$ cat src/rtl/shape_sequencer.sv
// Queues DRAW commands and emits triangle or square vertices as a point stream.
// Reserved opcodes pulse cmd_err; NOPs are dropped.
module shape_sequencer #(
    parameter int width   = 4,
    parameter int height  = 3,
    parameter int op_size = 2,
    parameter int DEPTH   = 2
) (
    input  logic               clk,
    input  logic               rst_n,
    input  logic               cmd_valid,
    output logic               cmd_ready,
    input  logic [op_size-1:0] cmd_op,
    input  logic               cmd_shape,
    input  logic [width-1:0]   cmd_x1,
    input  logic [width-1:0]   cmd_x2,
    input  logic [width-1:0]   cmd_x3,
    input  logic [height-1:0]  cmd_y1,
    input  logic [height-1:0]  cmd_y2,
    input  logic [height-1:0]  cmd_y3,
    output logic               pt_valid,
    input  logic               pt_ready,
    output logic [width-1:0]   pt_x,
    output logic [height-1:0]  pt_y,
    output logic [1:0]         pt_idx,
    output logic               pt_last,
    output logic               busy,
    output logic               cmd_err,
    output logic [7:0]         shape_count
);

    localparam int AW = (DEPTH > 1) ? $clog2(DEPTH) : 1;
    localparam int CW = $clog2(DEPTH) + 1;

    typedef struct packed {
        logic [op_size-1:0] op;
        logic               shape;
        logic [width-1:0]   x1;
        logic [width-1:0]   x2;
        logic [width-1:0]   x3;
        logic [height-1:0]  y1;
        logic [height-1:0]  y2;
        logic [height-1:0]  y3;
    } cmd_t;

    typedef enum logic {
        IDLE,
        EMIT
    } state_t;

    cmd_t            mem_q [DEPTH];
    cmd_t            cmd_in;
    cmd_t            cur_q;
    logic [AW-1:0]   wptr_q, wptr_d;
    logic [AW-1:0]   rptr_q, rptr_d;
    logic [CW-1:0]   cnt_q, cnt_d;
    state_t          state_q, state_d;
    logic [1:0]      idx_q, idx_d;
    logic [7:0]      count_q, count_d;
    logic            err_q;
    logic            accept;
    logic            push;
    logic            pop;
    logic            last;

    assign cmd_in = '{
        op:    cmd_op,
        shape: cmd_shape,
        x1:    cmd_x1,
        x2:    cmd_x2,
        x3:    cmd_x3,
        y1:    cmd_y1,
        y2:    cmd_y2,
        y3:    cmd_y3
    };

    assign cmd_ready = (cnt_q != CW'(DEPTH));
    assign accept    = cmd_valid && cmd_ready;
    assign push      = accept && (cmd_op == op_size'(1));

    // Pointers wrap explicitly so a non-power-of-two depth still behaves.
    always_comb begin
        wptr_d = wptr_q;
        rptr_d = rptr_q;
        if (push) begin
            wptr_d = (wptr_q == AW'(DEPTH - 1)) ? '0 : wptr_q + 1'b1;
        end
        if (pop) begin
            rptr_d = (rptr_q == AW'(DEPTH - 1)) ? '0 : rptr_q + 1'b1;
        end
    end

    always_comb begin
        cnt_d = cnt_q;
        unique case ({push, pop})
            2'b10:   cnt_d = cnt_q + 1'b1;
            2'b01:   cnt_d = cnt_q - 1'b1;
            default: cnt_d = cnt_q;
        endcase
    end

    assign last = cur_q.shape ? (idx_q == 2'd3) : (idx_q == 2'd2);

    always_comb begin
        state_d = state_q;
        idx_d   = idx_q;
        count_d = count_q;
        pop     = 1'b0;
        unique case (state_q)
            IDLE: begin
                if (cnt_q != '0) begin
                    pop     = 1'b1;
                    state_d = EMIT;
                    idx_d   = 2'd0;
                end
            end
            EMIT: begin
                if (pt_ready) begin
                    if (last) begin
                        count_d = count_q + 8'd1;
                        idx_d   = 2'd0;
                        if (cnt_q != '0) begin
                            pop = 1'b1;
                        end else begin
                            state_d = IDLE;
                        end
                    end else begin
                        idx_d = idx_q + 2'd1;
                    end
                end
            end
            default: state_d = IDLE;
        endcase
    end

    always_ff @(posedge clk) begin
        if (push) begin
            mem_q[wptr_q] <= cmd_in;
        end
    end

    always_ff @(posedge clk or negedge rst_n) begin
        if (!rst_n) begin
            state_q <= IDLE;
            idx_q   <= 2'd0;
            wptr_q  <= '0;
            rptr_q  <= '0;
            cnt_q   <= '0;
            count_q <= 8'd0;
            err_q   <= 1'b0;
            cur_q   <= '0;
        end else begin
            state_q <= state_d;
            idx_q   <= idx_d;
            wptr_q  <= wptr_d;
            rptr_q  <= rptr_d;
            cnt_q   <= cnt_d;
            count_q <= count_d;
            err_q   <= accept && (cmd_op > op_size'(1));
            if (pop) begin
                cur_q <= mem_q[rptr_q];
            end
        end
    end

    // Square's fourth vertex reuses x2 with y3.
    always_comb begin
        pt_x = cur_q.x1;
        pt_y = cur_q.y1;
        unique case (idx_q)
            2'd0: begin
                pt_x = cur_q.x1;
                pt_y = cur_q.y1;
            end
            2'd1: begin
                pt_x = cur_q.x2;
                pt_y = cur_q.y2;
            end
            2'd2: begin
                pt_x = cur_q.x3;
                pt_y = cur_q.y3;
            end
            default: begin
                pt_x = cur_q.x2;
                pt_y = cur_q.y3;
            end
        endcase
    end

    assign pt_valid    = (state_q == EMIT);
    assign pt_idx      = idx_q;
    assign pt_last     = last;
    assign busy        = (cnt_q != '0) || (state_q == EMIT);
    assign cmd_err     = err_q;
    assign shape_count = count_q;

endmodule
$ cat config.mk
export PLATFORM = asap7
export DESIGN_NAME = shape_sequencer
export DESIGN_NICKNAME = d
export VERILOG_FILES = /design/src/rtl/shape_sequencer.sv
export SDC_FILE = /design/constraint.sdc
export NUM_CORES = 1
export LEC_CHECK = 0
export BUFFER_PORTS_ARGS = -buffer_cell BUFx4_ASAP7_75t_R
export CORE_MARGIN = 0.5
export CORE_UTILIZATION = 50
export CORNER = BC
export CTS_BUF_LIST = BUFx2_ASAP7_75t_R
export CTS_CLUSTER_SIZE = 24
export DETAILED_ROUTE_END_ITERATION = 10
export PLACE_DENSITY_LB_ADDON = 0.08
export RECOVER_POWER = 100
export SLEW_MARGIN = 15
export SYNTH_ARGS = -nofsm -noshare
export SYNTH_HDL_FRONTEND = slang
export SYNTH_SLANG_ARGS = --single-unit
$ cat constraint.sdc
# times in ps, capacitances in fF
create_clock -name clk -period 470 [get_ports clk]
set_clock_uncertainty 15 [all_clocks]
set_input_delay 47 -clock clk [delete_from_list [all_inputs] [get_ports clk]]
set_output_delay 47 -clock clk [all_outputs]
set_load 2 [all_outputs]
==> impl_metrics.py, run 1 <==
metrics = {
    "outcome": {
        "status": "complete, no violations",
    },
    "yosys": {
        "syn_area_per_cell_um2": 0.1313,
        "synth_warnings": 1,
        "seq_area_frac_synth_pct": 46.74,
        "yosysUniqueCellTypes": 29,
        "ys_seq_elements": 82,
        "syn-cell-area_um2": 58.28,
        "syn_inst": 444,
    },
    "critical_path": {
        "r2r_end": "rptr_q",
        "arrival_ps": 354,
        "path_max_fanout": 29,
        "start_kind": "flop",
        "path_class": "flop to flop",
        "required_ps": 490,
        "endpoint_kind": "flop",
        "reg2reg_from": "pt_idx[1]",
        "r2r_slack_ps": 136,
        "worstRegToRegCells": 4,
    },
    "drt": {
        "viasPerCell": 6.731,
        "ant_nets": 0,
        "wl_m3_um": 526,
        "routed_wl_um": 1083,
        "via_count": 4025,
        "drc": 0,
        "wl_m4_um": 68,
        "wl_per_cell_um": 1.811,
        "wl_m2_um": 461,
        "drtPass1Iterations": 4,
        "first_iter_violations": 69,
    },
    "sta": {
        "finalHoldViolCount": 0,
        "worstMarginPinSlew_ps": 166.7,
        "rsz0062_at_grt": "no",
        "fmax_ghz": 2.991,
        "finalSetupViolations": 0,
        "holdWs_ps": 9.108,
        "maxSlewViolCount": 0,
        "timing.final.crit_share_pct": 71.13,
        "slew_headroom_pct": 47.89,
        "fin_crit_ps": 334.3,
        "setup_tns_ps": 0,
    },
    "global_route": {
        "grt_max_degree": 47,
        "grt_usage_pct": 10.09,
        "grt_pass1_vias": 3716,
        "grt_pass1_wl_um": 1774,
        "grt_remaining_overflow": 0,
    },
    "placement": {
        "finalWeightedCongestion": 0.5177,
        "hpwl_um": 711.6,
        "io_buffers": 49,
    },
    "power": {
        "peakVddDrop_mv": 7.413,
        "switching_share_pct": 36.20,
        "switching_power_mw": 0.5005,
        "power_leakage_nw": 34.70,
        "pwr-share-seq_pct": 42.3,
        "p_comb_share_pct": 48.7,
        "power_density_nw_per_um2": 20880,
        "intPower_mw": 0.8819,
        "p_clk_share_pct": 9.1,
    },
    "floorplan": {
        "dieArea_um2": 139.1,
        "die_h_um": 11.80,
        "rows": 39,
        "start_util_pct": 51.50,
        "pin_count": 50,
        "fp.dieW_um": 11.80,
        "fp.coreArea_um2": 113.2,
    },
    "layout": {
        "layout_commonest_cell": "INVx1",
        "diodes": 0,
        "drive_gt1_share_pct": 28.46,
        "most-common-layout-cells": "77 x INVx1, 53 x AO21x1, 48 x BUFx4, 44 x DFFHQNx1",
        "syn2layout_area_growth_pct": 13.64,
        "fin_nets": 543,
    },
    "min_path": {
        "min_from": "cmd_op[1]",
        "hold_depth": 3,
        "min_path_type": "input pin to flop",
        "hold_end": "cmd_err",
    },
    "clocking": {
        "cts_tree": "done",
        "clk_pin_slew_ps": 30,
        "cts_buffers": 9,
        "cts.path.max_buffers": 2,
        "cts_sinks": 82,
        "cts_max_level": 3,
        "clk_latency_ps": 48,
        "post-cts-setup-buffer-count": 0,
        "cts-resized-gates": 0,
        "cts_root_buf": "BUFx2",
    },
    "job": {
        "max_cap_viol_count": 0,
    },
}
==> critical path: stages (launching register included) <==
cell	delay [ps]
DFFASRHQNx1	80
INVx1	36
AO31x2	41
NAND2x1	93
XNOR2x2	40
==> flip-flops by register name, summed over array words and instances, names as in the netlist, 2 cells and up <==
register and flops:
shape_count 8, cnt_q 2, mem_q 44, pt_idx 2
cur_q 22
==> worst max path at each step <==
stage / from / to / cells after the start
5_1_grt: pt_idx[1] / rptr_q / 4
2_1_floorplan: cnt_q[0] / mem_q[1][14] / 5
3_5_place_dp: pt_idx[0] / rptr_q / 4
3_3_place_gp: pt_idx[0] / rptr_q / 4
6_report: pt_idx[1] / rptr_q / 4
4_1_cts: pt_idx[0] / rptr_q / 4
==> area by class of cell <==
class,instances,area [um2]
timing repair buffer,56,5.511
sequential,82,27.24
tie,38,1.662
inverter,77,3.368
multi-input combinational,251,25.05
fill,657,46.93
clock inverter,5,0.3208
clock buffer,11,0.8019
tap,78,2.274
==> cell families after synthesis <==
kind of cell              synth area share (%)
xor gates and xnor gates                 2.552
and+or+nand+nor                          19.56
DFF                                      46.74
other                                  0.07506
AOI/OAI and AO/OA                        20.87
buffers and inverters                    10.21
==> power groups by stage <==
| stage | registers, mW | clock network, mW | logic [mW] |
|---|---|---|---|
| after floorplan | 0.572 | 0 | 0.581 |
| after global routing | 0.594 | 0.134 | 0.706 |
| after detailed placement | 0.597 | 0 | 0.673 |
| final | 0.584 | 0.125 | 0.673 |
| after CTS | 0.585 | 0.126 | 0.676 |
| after global placement | 0.595 | 0 | 0.668 |
==> cells in the mapped netlist, drive strengths merged <==
cell type | count | area, um2
NOR3 | 1 | 0.1604
DFFASRHQN | 38 | 14.41
AO22 | 1 | 0.1312
OAI21 | 4 | 0.4666
INV | 77 | 3.383
OR4 | 24 | 2.449
BUF | 33 | 2.566
OR5 | 2 | 0.2333
AO21 | 53 | 4.636
OA211 | 9 | 1.050
OR2 | 2 | 0.1750
AND2 | 21 | 1.837
AOI21 | 16 | 1.866
XOR2 | 1 | 0.1604
DFFHQN | 44 | 12.83
XNOR2 | 8 | 1.327
NOR2 | 2 | 0.1750
AND3 | 19 | 1.662
OA21 | 37 | 3.776
OR3 | 7 | 0.6124
AND4 | 23 | 2.347
NAND2 | 20 | 1.750
TIEHI | 1 | 0.04374
AO31 | 1 | 0.2333
==> layer usage <==
metal / part of all wire, % / global-route usage, %
M2: 43 / 25.55
M3: 49 / 19.23
M4: 6.3 / 1.776
M5: 2.4 / 3.215
M6: 0 / 0
M7: 0 / 0
==> metrics by stage <==
step | cells | setup slack, ps | total power, mW | util (%) | instance area [um2]
5_1_grt | 598 | 123.7 | 1.434 | 58.52 | 66.22
4_1_cts | 597 | 144.7 | 1.387 | 58.51 | 66.21
3_5_place_dp | 578 | 151.0 | 1.269 | 57.33 | 64.87
2_1_floorplan | 481 | 267.5 | 1.153 | - | 59.89
3_3_place_gp | 578 | 154.8 | 1.263 | 57.33 | 64.87
6_report | 598 | 135.7 | 1.382 | 58.52 | 66.22
==> what timing repair did <==
action | in CTS | in global routing
hold buffers | 3 | 1
endpoints found under the hold margin | 39 | 1
setup endpoints to repair | 0 | 0
Note: power is estimated with default switching activity, not from simulation.
==> run 2: changes to the inputs <==
==> constraint.sdc (replaced) <==
# times in ps, capacitances in fF
create_clock -name clk -period 280 [get_ports clk]
set_clock_uncertainty 15 [all_clocks]
set_input_delay 28 -clock clk [delete_from_list [all_inputs] [get_ports clk]]
set_output_delay 28 -clock clk [all_outputs]
set_load 2 [all_outputs]
==> run 2 against run 1 <==
- final area rose by 5.9%
- sequential power rose by 66%
- total power rose by 70%
- combinational power rose by 74%
- wire length rose by 2.3%
- critical endpoint is now cmd_ready
- first-iteration DRC count fell by 22%
- flip-flop and latch count did not move
==> impl_metrics.py, run 2 (synthesis results as in run 1) <==
metrics = {
    "critical_path": {
        "required_ps": 237,
        "endpoint_kind": "primary output",
        "path_class": "flop to primary output",
        "path_max_fanout": 26,
        "slowest_delay_ps": 62,
        "slowest_stage": "DFFASRHQNx1",
        "start_kind": "flop",
        "arrival_ps": 221,
        "critPathTopFamily": "buffers and inverters",
        "crit_buf_inv": 3,
        "cp_cell_sequence": "AND2x4, INVx1, BUFx3, BUFx4",
    },
    "drt": {
        "drc": 0,
        "via_count": 4210,
        "viasPerCell": 6.477,
        "drtPass1Iterations": 3,
        "wl_per_cell_um": 1.705,
        "wl_m3_um": 545,
        "routed_wl_um": 1108,
        "wl_m4_um": 90,
        "ant_nets": 0,
        "first_iter_violations": 54,
        "wl_m2_um": 440,
    },
    "clocking": {
        "cts_sinks": 82,
        "cts_root_buf": "BUFx2",
        "cts_tree": "done",
        "clk_pin_slew_ps": 27,
        "cts_buffers": 9,
        "cts_max_level": 3,
        "cts.path.max_buffers": 2,
        "post-cts-setup-buffer-count": 0,
        "clk_latency_ps": 48,
    },
    "layout": {
        "fin_nets": 595,
        "fill_cells": 648,
        "final_cells": 650,
        "drive_gt1_share_pct": 34.62,
        "layout_commonest_cell": "INVx1",
        "finalCoreUtilization_pct": 61.99,
        "most-common-layout-cells": "79 x INVx1, 60 x BUFx2, 53 x AO21x1, 49 x BUFx4, 44 x DFFHQNx1",
        "regMostFlops": "mem_q",
        "diodes": 0,
        "syn2layout_area_growth_pct": 20.37,
        "largest_reg_flops": 44,
    },
    "sta": {
        "rsz0062_at_grt": "no",
        "finalHoldViolCount": 0,
        "timing.final.crit_share_pct": 94.21,
        "worstMarginPinSlew_ps": 121.3,
        "fin_crit_ps": 263.8,
        "maxSlewViolCount": 0,
        "fmax_ghz": 3.791,
        "setup_tns_ps": 0,
        "holdWs_ps": 3.210,
        "slew_headroom_pct": 62.08,
        "finalSetupViolations": 0,
    },
    "floorplan": {
        "pin_count": 50,
        "fp.coreArea_um2": 113.2,
        "die_h_um": 11.80,
        "rows": 39,
        "fp.dieW_um": 11.80,
        "start_util_pct": 51.50,
        "dieArea_um2": 139.1,
    },
    "power": {
        "p_comb_share_pct": 50.1,
        "intPower_mw": 1.499,
        "switching_power_mw": 0.8455,
        "power_leakage_nw": 37.53,
        "p_total_mw": 2.344,
        "switching_share_pct": 36.07,
        "pwr-share-seq_pct": 41.3,
        "power_density_nw_per_um2": 33420,
        "p_clk_share_pct": 8.7,
        "peakVddDrop_mv": 13.02,
    },
    "global_route": {
        "grt_pass1_vias": 3915,
        "grt_pass1_wl_um": 1806,
        "grt_usage_pct": 10.23,
        "grt_max_degree": 46,
        "grt_remaining_overflow": 0,
    },
    "placement": {
        "hpwl_um": 731.1,
        "placed_cells": 589,
        "io_buffers": 49,
        "finalWeightedCongestion": 0.5196,
    },
    "min_path": {
        "min_path_type": "input pin to flop",
    },
    "job": {
        "max_cap_viol_count": 0,
    },
    "outcome": {
        "status": "complete, no violations",
    },
}
-- run 2: changes by cell type in the layout (fill, tap and decap cells not counted), sizes merged --
cell / previous run / this run
BUF: 67 / 118
INV: 82 / 83
-- run 2: cell type report --
type                            instances  area [um2]  share of cell area [%]
Sequential cell                        82       27.24                   38.83
Multi-Input combinational cell        251       25.11                   35.79
Timing Repair Buffer                  108       9.433                   13.45
Inverter                               77       3.368                   4.801
Tap cell                               78       2.274                   3.243
Tie cell                               38       1.662                   2.370
Clock buffer                           10      0.7290                   1.039
Clock inverter                          6      0.3353                  0.4781
-- run 2: power by group through the flow --
stage | Combinational, mW | Sequential (mW) | Clock (mW)
finish | 1.17 | 0.968 | 0.203
CTS | 1.18 | 0.970 | 0.206
global route | 1.23 | 0.983 | 0.219
global placement | 1.16 | 0.985 | 0
floorplan | 0.975 | 0.960 | 0
detailed placement | 1.16 | 0.989 | 0
-- run 2: final timing paths --
path                            slack (ps)        endpoint  cells after the start        start
worst max-delay path                    16       cmd_ready                      4     cnt_q[0]
worst min-delay path                     3     mem_q[1][2]                      5    cmd_y3[2]
worst max register to register          59        cnt_q[0]                      5    cur_q[21]
worst min register to register          20     mem_q[1][2]                      1  mem_q[1][2]
max in group asynchronous              213        cur_q[9]                      3        rst_n
min in group asynchronous               10  shape_count[1]                      3        rst_n
-- run 2: worst reg2reg max path: cells and delay by family (launching register included) --
family	cells	stage delay, ps
xor+xnor	1	30
simple gates	1	14
flops	1	57
compound gates	2	53
buf+inv	1	41
-- run 2: per-layer routing --
| metal | global-route usage, % | vias up | part of all wire [%] |
|---|---|---|---|
| M5 | 3.335 | 0 | 2.9 |
| M2 | 24.19 | 2273 | 40 |
| M1 | - | 1686 | - |
| M4 | 2.621 | 42 | 8.1 |
| M7 | 0 | - | 0 |
| M6 | 0 | 0 | 0 |
| M3 | 20.24 | 209 | 49 |
-- run 2: per-stage QoR --
step / cell area [um2] / setup WS, ps
final: 70.14 / 16.20
after global routing: 70.14 / 6.272
after CTS: 69.01 / 1.612
after detailed placement: 65.83 / 57.34
after global placement: 65.83 / 58.04
after floorplan: 59.89 / 77.53
-- run 2: what timing repair did --
| action | 4_1_cts | 5_1_grt |
|---|---|---|
| gates resized for setup | 0 | 1 |
| endpoints found under the setup margin | 0 | 1 |
| hold buffers | 29 | 16 |
| endpoints found under the hold margin | 63 | 16 |
